[config.mk]
export PLATFORM = asap7
export DESIGN_NAME = bsg_circular_ptr_ckpt
export DESIGN_NICKNAME = d
export VERILOG_FILES = /design/src/rtl/bsg_circular_ptr_ckpt_pkg.sv /design/src/rtl/bsg_circular_ptr_step.sv /design/src/rtl/bsg_circular_ptr_ckpt.sv
export SDC_FILE = /design/constraint.sdc
export NUM_CORES = 1
export LEC_CHECK = 0
export BUFFER_PORTS_ARGS = -buffer_cell BUFx2_ASAP7_75t_R
export CAP_MARGIN = 10
export CELL_PAD_IN_SITES_DETAIL_PLACEMENT = 0
export CELL_PAD_IN_SITES_GLOBAL_PLACEMENT = 1
export CORE_AREA = 1 1 5.1 5.3
export CORNER = BC
export DETAILED_ROUTE_END_ITERATION = 16
export DIE_AREA = 0 0 6.1 6.3
export MAX_ROUTING_LAYER = M5
export PLACE_DENSITY_LB_ADDON = 0.1
export SLEW_MARGIN = 20
export SYNTH_ARGS = -nofsm -noshare
export SYNTH_HDL_FRONTEND = slang
export SYNTH_SLANG_ARGS = --single-unit
[constraint.sdc]
# times in ps, capacitances in fF
create_clock -name clk -period 110 [get_ports clk]
set_clock_uncertainty 10 [all_clocks]
set_input_delay 5.5 -clock clk [delete_from_list [all_inputs] [get_ports clk]]
set_output_delay 5.5 -clock clk [all_outputs]
set_load 5 [all_outputs]
[src/rtl/bsg_circular_ptr_ckpt_pkg.sv]
// Width helpers shared by the checkpointed circular pointer and its step unit.
package bsg_circular_ptr_ckpt_pkg;

   // clog2 that never returns 0, so a single-value field still gets one bit
   function automatic int safe_clog2(input int x);
      return (x <= 1) ? 1 : $clog2(x);
   endfunction

endpackage

[src/rtl/bsg_circular_ptr_step.sv]
// Steps a linear index L in [0, 2*slots_p) by +add-sub modulo 2*slots_p,
// and reports whether the step moved L into the other phase half.
module bsg_circular_ptr_step
   import bsg_circular_ptr_ckpt_pkg::*;
#(
   parameter int  slots_p      = 1,
   parameter int  max_add_p    = 1,
   parameter int  max_sub_p    = 1,
   localparam int l_width_lp   = $clog2(2*slots_p),
   localparam int add_width_lp = $clog2(max_add_p+1),
   localparam int sub_width_lp = safe_clog2(max_sub_p+1)
) (
   input  logic [l_width_lp-1:0]   l_i,
   input  logic [add_width_lp-1:0] add_i,
   input  logic [sub_width_lp-1:0] sub_i,
   output logic [l_width_lp-1:0]   l_next_o,
   output logic                    wrap_o
);

   // Two guard bits: one for sums up to 3*slots_p, one for the sign
   localparam int                    w_lp       = l_width_lp + 2;
   localparam logic [l_width_lp-1:0] slots_l_lp = l_width_lp'(slots_p);

   logic [w_lp-1:0] w_add;
   logic [w_lp-1:0] w_sub;

   assign w_add = w_lp'(add_i);
   assign w_sub = (max_sub_p == 0) ? '0 : w_lp'(sub_i);

   generate
      if (((2*slots_p) & (2*slots_p - 1)) == 0) begin : g_pow2
         assign l_next_o = l_i + l_width_lp'(w_add) - l_width_lp'(w_sub);
      end else begin : g_mod
         localparam logic [w_lp-1:0] mod_lp = w_lp'(2*slots_p);

         logic [w_lp-1:0] w_sum;
         logic [w_lp-1:0] w_sum_up;
         logic [w_lp-1:0] w_sum_dn;
         logic [w_lp-1:0] w_sel;

         assign w_sum    = w_lp'(l_i) + w_add - w_sub;
         assign w_sum_up = w_sum + mod_lp;
         assign w_sum_dn = w_sum - mod_lp;

         // Underflow if the raw sum is negative, overflow if sum-mod is not
         always_comb begin
            if (w_sum[w_lp-1])         w_sel = w_sum_up;
            else if (!w_sum_dn[w_lp-1]) w_sel = w_sum_dn;
            else                       w_sel = w_sum;
         end

         assign l_next_o = l_width_lp'(w_sel);
      end
   endgenerate

   assign wrap_o = (l_next_o >= slots_l_lp) != (l_i >= slots_l_lp);

endmodule

[src/rtl/bsg_circular_ptr_ckpt.sv]
// Circular pointer with wrap phase, bidirectional step, one checkpoint/restore
// register, and a count of slots advanced since the checkpoint.
module bsg_circular_ptr_ckpt
   import bsg_circular_ptr_ckpt_pkg::*;
#(
   parameter int  slots_p        = 1,
   parameter int  max_add_p      = 1,
   parameter int  max_sub_p      = 1,
   localparam int ptr_width_lp   = safe_clog2(slots_p),
   localparam int count_width_lp = $clog2(slots_p+1),
   localparam int add_width_lp   = $clog2(max_add_p+1),
   localparam int sub_width_lp   = safe_clog2(max_sub_p+1)
) (
   input  logic                      clk,
   input  logic                      reset_i,
   input  logic [add_width_lp-1:0]   add_i,
   input  logic [sub_width_lp-1:0]   sub_i,
   input  logic                      ckpt_i,
   input  logic                      restore_i,
   output logic [ptr_width_lp-1:0]   o,
   output logic                      phase_o,
   output logic [ptr_width_lp-1:0]   n_o,
   output logic                      n_phase_o,
   output logic                      wrap_o,
   output logic [ptr_width_lp-1:0]   ckpt_o,
   output logic                      ckpt_phase_o,
   output logic [count_width_lp-1:0] spec_count_o
);

   localparam int                    l_width_lp = $clog2(2*slots_p);
   localparam logic [l_width_lp-1:0] slots_l_lp = l_width_lp'(slots_p);

   logic [ptr_width_lp-1:0] r_ptr;
   logic                    r_phase;
   logic [ptr_width_lp-1:0] r_ckpt_ptr;
   logic                    r_ckpt_phase;

   logic [l_width_lp-1:0]   w_l;
   logic [l_width_lp-1:0]   w_l_ckpt;
   logic [l_width_lp-1:0]   w_l_step;
   logic [l_width_lp-1:0]   w_l_next;
   logic [l_width_lp-1:0]   w_l_next_lo;
   logic [l_width_lp-1:0]   w_l_cnt;
   logic                    w_step_wrap;
   logic                    w_unused_cnt_wrap;

   assign w_l      = r_phase      ? l_width_lp'(r_ptr) + slots_l_lp      : l_width_lp'(r_ptr);
   assign w_l_ckpt = r_ckpt_phase ? l_width_lp'(r_ckpt_ptr) + slots_l_lp : l_width_lp'(r_ckpt_ptr);

   bsg_circular_ptr_step #(
      .slots_p   (slots_p),
      .max_add_p (max_add_p),
      .max_sub_p (max_sub_p)
   ) u_step (
      .l_i      (w_l),
      .add_i    (add_i),
      .sub_i    (sub_i),
      .l_next_o (w_l_step),
      .wrap_o   (w_step_wrap)
   );

   // Same modular subtractor, widened so the whole checkpoint index is the rewind
   bsg_circular_ptr_step #(
      .slots_p   (slots_p),
      .max_add_p (1),
      .max_sub_p (2*slots_p - 1)
   ) u_count (
      .l_i      (w_l),
      .add_i    (1'b0),
      .sub_i    (w_l_ckpt),
      .l_next_o (w_l_cnt),
      .wrap_o   (w_unused_cnt_wrap)
   );

   assign w_l_next     = restore_i ? w_l_ckpt : w_l_step;
   assign n_phase_o    = (w_l_next >= slots_l_lp);
   assign w_l_next_lo  = n_phase_o ? w_l_next - slots_l_lp : w_l_next;
   assign n_o          = ptr_width_lp'(w_l_next_lo);
   assign wrap_o       = ~restore_i & w_step_wrap;

   assign o            = r_ptr;
   assign phase_o      = r_phase;
   assign ckpt_o       = r_ckpt_ptr;
   assign ckpt_phase_o = r_ckpt_phase;
   assign spec_count_o = count_width_lp'(w_l_cnt);

   // NOTE: state uses non-blocking assignments so every register samples the
   // pre-edge values; blocking here would let r_ckpt see a half-updated pointer.
   always_ff @(posedge clk) begin
      if (reset_i) begin
         r_ptr        <= '0;
         r_phase      <= 1'b0;
         r_ckpt_ptr   <= '0;
         r_ckpt_phase <= 1'b0;
      end else begin
         r_ptr   <= n_o;
         r_phase <= n_phase_o;
         if (ckpt_i) begin
            r_ckpt_ptr   <= n_o;
            r_ckpt_phase <= n_phase_o;
         end
      end
   end

`ifndef BSG_HIDE_FROM_SYNTHESIS
   localparam int cw_lp = l_width_lp + 2;

   // Speculative distance is only meaningful once a checkpoint exists
   logic r_ckpt_valid;

   always_ff @(posedge clk) begin
      if (reset_i)     r_ckpt_valid <= 1'b0;
      else if (ckpt_i) r_ckpt_valid <= 1'b1;
   end

   always_ff @(posedge clk) begin
      if (!reset_i) begin
         assert (add_i <= add_width_lp'(max_add_p));
         assert (max_sub_p == 0 || sub_i <= sub_width_lp'(max_sub_p));
         if (r_ckpt_valid) begin
            assert (w_l_cnt <= slots_l_lp);
            assert (restore_i || max_sub_p == 0 ||
                    cw_lp'(w_l_cnt) + cw_lp'(add_i) >= cw_lp'(sub_i));
         end
      end
   end
`endif

endmodule

==> results of run 1 <==
[synth_stat cells, drive strengths merged]
| master | instances | area, um^2 |
|---|---|---|
| AND2 | 1 | 0.0875 |
| BUF | 3 | 0.219 |
| TIELO | 1 | 0.0437 |
| INV | 4 | 0.175 |
| AO21 | 1 | 0.0875 |
| XNOR2 | 1 | 0.175 |
| XOR2 | 2 | 0.335 |
| DFFHQN | 2 | 0.583 |
| NAND2 | 2 | 0.175 |
| OA211 | 2 | 0.233 |
| OA21 | 1 | 0.102 |
[metal layers]
metal	up-vias	track usage [%]	wire length (um)
M5	0	1.63	3
M6	0	-	0
M7	-	-	0
M4	10	1.83	7
M1	84	-	-
M2	89	3.58	19
M3	18	3.01	20
[power groups by stage]
stage          clock network, mW  registers (mW)  logic (mW)
4_1_cts                   0.0514          0.0338      0.0686
3_5_place_dp                   0          0.0344      0.0523
5_1_grt                   0.0549          0.0339      0.0703
2_1_floorplan                  0          0.0340      0.0396
3_3_place_gp                   0          0.0346      0.0523
6_report                  0.0506          0.0337      0.0681
[critical path, stage by stage (launching register included)]
cell      delay (ps)
DFFHQNx1          44
XNOR2x1           21
OA21x2            19
BUFx6f            14
[repair_timing]
item / in CTS / in global routing
setup buffers: 2 / 0
pin swaps: 3 / 1
hold buffers: 2 / 0
endpoints found under the setup margin: 5 / 6
hold endpoints to repair: 2 / 0
gates resized for setup: 10 / 0
[placed cells by master, fill, tap and decap left out, types with 2 or more instances in the layout]
cell type  instances
BUFx3              3
INVx1              3
BUFx6f             3
TIELOx1            3
DFFHQNx1           2
NAND2x1            2
OA211x2            2
BUFx2             11
[worst paths after layout]
check	startpoint	endpoint	slack (ps)	cells past startpoint
hold reg to reg	ckpt_phase_o$_SDFFE_PP0P_	phase_o$_SDFF_PP0_	54	2
setup / recovery	phase_o$_SDFF_PP0_	n_phase_o	-28	3
setup reg to reg	ckpt_phase_o$_SDFFE_PP0P_	ckpt_phase_o$_SDFFE_PP0P_	-12	4
hold / removal	reset_i	phase_o$_SDFF_PP0_	2	3
[metrics by stage]
step / setup TNS (ps) / util (%) / instance area (um^2) / std cells / setup slack (ps)
after global placement: -16.9 / 22.6 / 3.70 / 59 / -10.2
final: -78.9 / 27.3 / 4.48 / 66 / -28.1
after CTS: -88.2 / 27.3 / 4.48 / 66 / -30.4
after global routing: -100 / 27.3 / 4.48 / 66 / -32.4
after floorplan: -9.68 / - / 2.32 / 22 / -9.68
after detailed placement: -14.2 / 22.6 / 3.70 / 59 / -9.47
[cell type report]
| class | count | area [um^2] | area share, % |
|---|---|---|---|
| timing repair buffer | 14 | 1.28 | 28.7 |
| multi-input combinational | 10 | 1.20 | 26.7 |
| tap | 30 | 0.875 | 19.5 |
| sequential | 2 | 0.583 | 13.0 |
| clock buffer | 3 | 0.219 | 4.89 |
| inverter | 4 | 0.190 | 4.23 |
| tie | 3 | 0.131 | 2.93 |
[sequential cells by signal (all words and copies together), names as in the netlist]
register and count:
ckpt_phase_o 1, phase_o 1
[cell families (layout without fill, tap and decap cells)]
kind of cell | Yosys count | in the layout | share of synthesized area (%)
other | 1 | 3 | 1.97
AO/OA/AOI/OAI | 4 | 4 | 19.1
buffers and inverters | 7 | 21 | 17.8
AND/OR/NAND/NOR | 3 | 3 | 11.8
flip-flops | 2 | 2 | 26.3
XOR/XNOR | 3 | 3 | 23.0
==> impl_results.md, run 1 <==
- Status: complete, but fails checks
- Failing checks: setup timing
- RSZ-0062 raised after global routing: yes
- GR Overflow Total: 0
- Register area share after synthesis: 26.3%
- Post-synth cell types: 12
- First-pass GRT wire length: 87 um
- Drt drc: 0
- Psw: 49.8 uW
- CP Launch Type: register
- Synth Warn #: 1
- Via count: 201
- DRT Wirelength: 50 um
- Clk pwr share: 33.2%
- CTS root buffer: BUFx2
- Largest net degree at the start of global routing: 5
- Switching portion of total power: 32.7%
- Critical path required time: 95 ps
- Register bit total from synthesis: 2
- CP endpoint kind: output pin
- Worst Path Arrival: 123 ps
- Synthesized cell area: 2.22 um^2
- Final Slew Violations: 0
- Worst-margin pin slew: 30.1 ps
- Final ANT Viol Nets: 0
- Antenna cells: 0
- Vias per cell: 3.05
- Worst Hold Class: in2reg
- Crit path max fanout: 3
- Vias in the first global route: 225
- Clk slew on worst S/H paths: 5 ps
- Pre-Repair DR Iteration Count: 2
- Initial DRC count: 2
- Maximum level of the CTS H-tree: 1
- Fin crit period: 138 ps
- Die Ht: 6.30 um
- TritonCTS clock tree: done
- WHS: 1.60 ps
- Share of post-route cells with drive strength above 1: 63.9%
- Total track usage: 2.58%
- # fillers: 85
- Average size of a mapped cell: 0.111 um^2
- Post-layout nets: 44
- Worst VDD drop: 5.85 mV
- Die ar.: 38.4 um^2
- Core area: 16.4 um^2
- Input/output buffers: 10
- Final Hold Viols: 0
- Starting Density: 13.5%
- CP Class: reg2out
- DR WL/cell: 0.758 um
- Total chip power: 152 uW
- Max-slew headroom: 90.6%
- Fmax: 7240 MHz
- Skew-Pair Late Insertion Delay: 24 ps
- LEAKAGE: 2.47 nW
- Clock Sink Count: 2
- DIE WIDTH: 6.10 um
- Worst setup margin: -28.1 ps
- Hpwl dp: 44.8 um
- IO Pins: 14
- Endpoints failing setup: 6
- Comb power frac: 44.7%
- Sequential Power Share: 22.1%
- Power Density: 34,000 mW/mm^2
- Layout overhead on the synthesized area: 102%
- Gpl congestion: 0.501
- CTS Buf Count: 3
- Post-synthesis cell count: 20
- Period utilization: 126%
- Max clock buf depth: 2
- Max Cap Viol: 0
- Power Internal: 103 uW
- FP Rows: 15
(Power assumes the default switching activity.)
==> inputs of run 2 (changes only) <==
--- a/config.mk
+++ b/config.mk
@@ -9,12 +9,12 @@
 export CAP_MARGIN = 10
 export CELL_PAD_IN_SITES_DETAIL_PLACEMENT = 0
 export CELL_PAD_IN_SITES_GLOBAL_PLACEMENT = 1
-export CORE_AREA = 1 1 5.1 5.3
+export CORE_AREA = 1.5 1.5 5.6 5.8
 export CORNER = BC
 export DETAILED_ROUTE_END_ITERATION = 16
-export DIE_AREA = 0 0 6.1 6.3
+export DIE_AREA = 0 0 7.1 7.3
 export MAX_ROUTING_LAYER = M5
-export PLACE_DENSITY_LB_ADDON = 0.1
+export PLACE_DENSITY = 0.51
 export SLEW_MARGIN = 20
 export SYNTH_ARGS = -nofsm -noshare
 export SYNTH_HDL_FRONTEND = slang
==> run 2 against run 1 <==
The run still ends with setup timing unresolved. Register-to-register slack barely moved. Clock power rose by 1%. Cell area rose by 3.6%. Worst hold slack got worse by 0.65 ps. Largest cell class unchanged.
==> impl_results.md, run 2 (synthesized netlist as in run 1, its figures left out) <==
- Status: complete, but fails checks
- Failing checks: setup timing
- Starting Density: 13.5% (unchanged)
- Power Density: 33,400 mW/mm^2 (-1.9%)
- Max clock buf depth: 2 (unchanged)
- Critical Path Sink: spec_count_o
- Slowest CP cell: DFFHQNx1
- Sum Neg Setup Slack: -97.9 ps (-19.0 ps)
- Antenna cells: 0 (unchanged)
- Drt drc: 0 (unchanged)
- Hpwl dp: 48.5 um (+8.3%)
- Die ar.: 51.8 um^2 (+35%)
- Commonest non-fill, non-tap cells in the layout: BUFx2, BUFx6f, TIELOx1, BUFx3
- DR WL/cell: 0.910 um (+20%)
- Post-layout nets: 45 (+2.3%)
- Maximum level of the CTS H-tree: 1 (unchanged)
- Max Cap Viol: 0 (unchanged)
- Input/output buffers: 10 (unchanged)
- Max-slew headroom: 91.2% (+0.64 points)
- Period utilization: 125% (-0.49 points)
- Critical Path Source: phase_o$_SDFF_PP0_
- Endpoints failing setup: 5 (-1)
- Pre-Repair DR Iteration Count: 1 (-1)
- Worst Path Arrival: 122 ps (about the same)
- Worst Hold Class: in2reg
- Clock Sink Count: 2 (unchanged)
- Final Hold Viols: 0 (unchanged)
- Commonest non-fill, non-tap cell in the layout: BUFx2
- Setup Slack @ Placement: -10.0 ps (-0.574 ps)
- CP Launch Type: register
- Share of post-route cells with drive strength above 1: 67.6% (+3.7 points)
- R2R Setup Slk: -12 ps (about the same)
- Largest net degree at the start of global routing: 5 (unchanged)
- Final ANT Viol Nets: 0 (unchanged)
- CTS Buf Count: 3 (unchanged)
- Core area: 16.4 um^2 (unchanged)
- WHS Path Cells: 3 (unchanged)
- Max incr delay on CP: 41 ps (-2 ps)
- Initial DRC count: 0 (-2)
- Total track usage: 2.14% (-0.44 points)
- Vias per cell: 3.24 (+6.3%)
- CP endpoint kind: output pin
- Vias in the first global route: 217 (-3.6%)
- Reg2Reg Depth: 4 (unchanged)
- FF-to-FF End: ckpt_phase_o$_SDFFE_PP0P_
- Skew-Pair Late Insertion Delay: 24 ps (about the same)
- Worst setup margin: -27.6 ps (+0.535 ps)
- Crit path max fanout: 2 (-1)
- GR Overflow Total: 0 (unchanged)
- WHS: 0.952 ps (-0.650 ps)
- Layout overhead on the synthesized area: 109%
- DRT Wirelength: 61 um (+22%)
- Fmax: 7270 MHz (+0.39%)
- Gpl congestion: 0.480 (-4.2%)
- LEAKAGE: 2.70 nW (+9.0%)
- RSZ-0062 raised after global routing: yes
- Crit path max-delay family: flip-flops
- First-pass GRT wire length: 92 um (+5.7%)
- Critical path required time: 95 ps (about the same)
- Final Slew Violations: 0 (unchanged)
- CP Class: reg2out
- FP Rows: 15 (unchanged)
- Worst VDD drop: 6.19 mV (+5.7%)
- CTS root buffer: BUFx2
- Worst-margin pin slew: 28.0 ps (-2.05 ps)
- Via count: 217 (+8.0%)
- FF-to-FF Start: ckpt_phase_o$_SDFFE_PP0P_
- CP Buf/Inv Count: 2 (+1)
- IO Pins: 14 (unchanged)
- Fin crit period: 138 ps (-0.535 ps)
- CP Cell Sequence: BUFx3 -> XOR2x2 -> BUFx6f
- Number of cells on the critical path: 3 (unchanged)
- DIE WIDTH: 7.10 um (+16%)
- TritonCTS clock tree: done
- Die Ht: 7.30 um (+16%)
- Clk slew on worst S/H paths: 6 ps (about the same)
-- run 2: timing repair --
item / CTS / global route
hold buffers: 2 / 0
pin swaps: 3 / 1
endpoints found under the hold margin: 2 / 0
setup endpoints to repair: 4 / 5
resized for setup: 10 / 3
setup buffers: 2 / 1
-- run 2: metal layers --
layer  GRT usage (%)  up-vias  wire, um
M7                 -        -         0
M2              2.52      100        22
M6                 -        0         0
M5              1.70        0         5
M4              1.95       10         8
M1                 -       85         -
M3              2.27       22        25
-- run 2: layout make-up --
| class | instances | area [um^2] |
|---|---|---|
| Clock buffer | 3 | 0.219 |
| Fill cell | 86 | 11.8 |
| Inverter | 4 | 0.204 |
| Multi-Input combinational cell | 10 | 1.20 |
| Sequential cell | 2 | 0.583 |
| Tap cell | 30 | 0.875 |
| Tie cell | 3 | 0.131 |
| Timing Repair Buffer | 15 | 1.43 |
-- run 2: power breakdown --
| group | switching, mW | total [mW] | internal [mW] |
|---|---|---|---|
| sequential | 0.00249 | 0.0333 | 0.0308 |
| combinational | 0.0330 | 0.0703 | 0.0374 |
| clock | 0.0156 | 0.0512 | 0.0356 |
-- run 2: worst register-to-register path, stage delays in order (launching register included) --
cell      delay [ps]
DFFHQNx1          44
BUFx3             18
INVx2              6
AO21x1            15
OA211x2           24
-- run 2: stage by stage --
stage          util [%]  instance area [um^2]  std cells  total power, mW
2_1_floorplan         -                  2.32         22           0.0736
3_5_place_dp       22.6                  3.70         59           0.0866
3_3_place_gp       22.6                  3.70         59           0.0867
5_1_grt            28.3                  4.64         67            0.161
6_report           28.3                  4.64         67            0.155
4_1_cts            27.3                  4.48         66            0.153
-- run 2: how the worst min path moves through the flow --
| stage | to | startpoint |
|---|---|---|
| finish | ckpt_phase_o$_SDFFE_PP0P_ | reset_i |
| global route | ckpt_phase_o$_SDFFE_PP0P_ | reset_i |
| CTS | ckpt_phase_o$_SDFFE_PP0P_ | reset_i |
| detailed placement | phase_o$_SDFF_PP0_ | restore_i |
| global placement | phase_o$_SDFF_PP0_ | restore_i |
| floorplan | phase_o$_SDFF_PP0_ | restore_i |
==> inputs of run 3 (changes only) <==
==> constraint.sdc (replaced) <==
# times in ps, capacitances in fF
create_clock -name clk -period 110 [get_ports clk]
set_clock_uncertainty 10 [all_clocks]
set_input_delay 5.5 -clock clk [delete_from_list [all_inputs] [get_ports clk]]
set_output_delay 5.5 -clock clk [all_outputs]
set_load 1 [all_outputs]
==> run 3 against run 2 <==
The flow still finishes with violations (setup timing). Non-clock buffer count is the same. Power is 15% lower. Via count is 9.2% lower. Fmax increased by 2.9%. Critical path type unchanged. Critical endpoint unchanged. Largest cell class is now multi-input gates. Largest power group is now clock.
==> impl_results.md, run 3 (synthesized netlist as in run 1, its figures left out) <==
- Clock Sink Count: 2 (unchanged)
- CTS Buf Count: 3 (unchanged)
- Layout overhead on the synthesized area: 98.0%
- Via count: 197 (-9.2%)
- Max-slew headroom: 92.0% (+0.79 points)
- Finished Core Util: 26.8% (-1.5 points)
- Sum Neg Setup Slack: -63.7 ps (+34.2 ps)
- Core area: 16.4 um^2 (unchanged)
- Max Cap Viol: 0 (unchanged)
- GR Overflow Total: 0 (unchanged)
- Drt drc: 0 (unchanged)
- Comb power frac: 36.2% (-9.2 points)
- Worst-margin pin slew: 25.5 ps (-2.52 ps)
- Multi-input logic area: 1.20 um^2 (unchanged)
- CP Cell Sequence: BUFx3 -> XOR2x2 -> BUFx3
- Die Ht: 7.30 um (unchanged)
- Fin area: 4.39 um^2 (-5.3%)
- Die ar.: 51.8 um^2 (unchanged)
- TritonCTS clock tree: done
- Endpoints failing setup: 3 (-2)
- Largest net degree at the start of global routing: 5 (unchanged)
- CP Buf/Inv Count: 2 (unchanged)
- Worst Hold Class: in2reg
- FP Rows: 15 (unchanged)
- Psw: 34.7 uW (-32%)
- CP endpoint kind: output pin
- Crit path max-delay family: flip-flops
- Final ANT Viol Nets: 0 (unchanged)
- Maximum level of the CTS H-tree: 1 (unchanged)
- Vias per cell: 2.94 (-9.2%)
- Final Hold Viols: 0 (unchanged)
- CP Class: reg2out
- IO Pins: 14 (unchanged)
- CTS root buffer: BUFx2
- Register area: 0.583 um^2 (unchanged)
- Clk pwr share: 38.7% (+5.6 points)
- RSZ-0062 raised after global routing: yes
- Share of post-route cells with drive strength above 1: 64.9% (-2.7 points)
- R2R Setup Slk: 0.8 ps (+13 ps)
- Switching portion of total power: 26.4% (-6.6 points)
- Post-layout nets: 45 (unchanged)
- CP Launch Type: register
- Clk slew on worst S/H paths: 6 ps (about the same)
- Worst setup margin: -23.7 ps (+3.92 ps)
- Antenna cells: 0 (unchanged)
- Gpl congestion: 0.486 (+1.3%)
- Final Slew Violations: 0 (unchanged)
- Total track usage: 1.92% (-0.22 points)
- # fillers: 91 (+5.8%)
- DRT Wirelength: 56 um (-8.2%)
- Max incr delay on CP: 41 ps (about the same)
- Final cell count without fillers: 67 (unchanged)
- Commonest non-fill, non-tap cells in the layout: BUFx2, BUFx3, INVx1, TIELOx1
- Max clock buf depth: 2 (unchanged)
- Commonest non-fill, non-tap cell in the layout: BUFx2
- First-pass GRT wire length: 83 um (-9.8%)
- Skew-Pair Late Insertion Delay: 24 ps (about the same)
- Failing checks: setup timing
- Fmax: 7480 MHz (+2.9%)
- Power Internal: 96.8 uW (-6.7%)
- Starting Density: 13.5% (unchanged)
- Critical path required time: 95 ps (about the same)
- Input/output buffers: 10 (unchanged)
- Worst Path Arrival: 118 ps (-4 ps)
- LEAKAGE: 2.41 nW (-11%)
- Worst VDD drop: 6.07 mV (-1.8%)
- Placed Instance Area: 3.78 um^2 (+2.0%)
- Period utilization: 122% (-3.6 points)
- Status: complete, but fails checks
- Total chip power: 131 uW (-15%)
- Crit path max fanout: 2 (unchanged)
- Sequential Power Share: 25.2% (+3.7 points)
- Initial DRC count: 3 (+3)
- Power Density: 30,000 mW/mm^2 (-10%)
- DIE WIDTH: 7.10 um (unchanged)
- Slowest CP cell: DFFHQNx1
- Fin crit period: 134 ps (-3.93 ps)
- Pre-Repair DR Iteration Count: 2 (+1)
- Cell mode on critical path: BUFx3
- Inst Count DP: 60 (+1.7%)
- Vias in the first global route: 208 (-4.1%)
- DR WL/cell: 0.836 um (-8.2%)
[run 3: cell types whose count changed in the layout (fill, tap and decap cells not counted)]
cell	delta
BUFx3	+4
BUFx6f	-4
INVx2	-1
INVx1	+1
[run 3: power groups by stage]
stage          logic (mW)  registers (mW)  clock network, mW
6_report           0.0475          0.0331             0.0508
5_1_grt            0.0499          0.0334             0.0541
4_1_cts            0.0454          0.0331             0.0520
3_5_place_dp       0.0393          0.0341                  0
3_3_place_gp       0.0391          0.0340                  0
2_1_floorplan      0.0250          0.0338                  0
[run 3: per-layer routing]
layer,track usage [%],vias to the layer above,routed length (um)
M7,-,-,0
M6,-,0,0
M5,1.19,0,5
M4,1.62,10,6
M3,2.02,17,20
M2,2.66,83,23
M1,-,87,-
[run 3: worst paths after layout]
kind / startpoint / endpoint / cells after the start
worst max-delay path: phase_o$_SDFF_PP0_ / spec_count_o / 3
worst min-delay path: reset_i / ckpt_phase_o$_SDFFE_PP0P_ / 3
worst max register to register: ckpt_phase_o$_SDFFE_PP0P_ / ckpt_phase_o$_SDFFE_PP0P_ / 3
worst min register to register: phase_o$_SDFF_PP0_ / ckpt_phase_o$_SDFFE_PP0P_ / 2
[run 3: cell type report]
class                   instances  area share [%]
flip-flops and latches          2            13.3
clock buffers                   3            4.98
inverters                       4            4.32
well taps                      30            19.9
multi-input cells              10            27.2
repair buffers                 15            27.2
tie cells                       3            2.99
[run 3: worst register-to-register path, stage delays in order (launching register included)]
cell and delay, ps:
DFFHQNx1 42, INVx1 11, AO21x1 16, OA211x2 24
[run 3: per-stage QoR]
| step | worst slack (ps) | hold slack, ps |
|---|---|---|
| 2_1_floorplan | -2.04 | 6.58 |
| 3_3_place_gp | -3.80 | 21.9 |
| 3_5_place_dp | -4.58 | 22.2 |
| 4_1_cts | -24.5 | 1.15 |
| 5_1_grt | -27.6 | 1.05 |
| 6_report | -23.7 | 1.20 |
[run 3: what timing repair did]
item	in CTS	in global routing
hold endpoints to repair	2	0
setup endpoints to repair	2	5
resized for setup	3	2
hold buffers	2	0
pin swaps	3	1
setup buffers	1	1
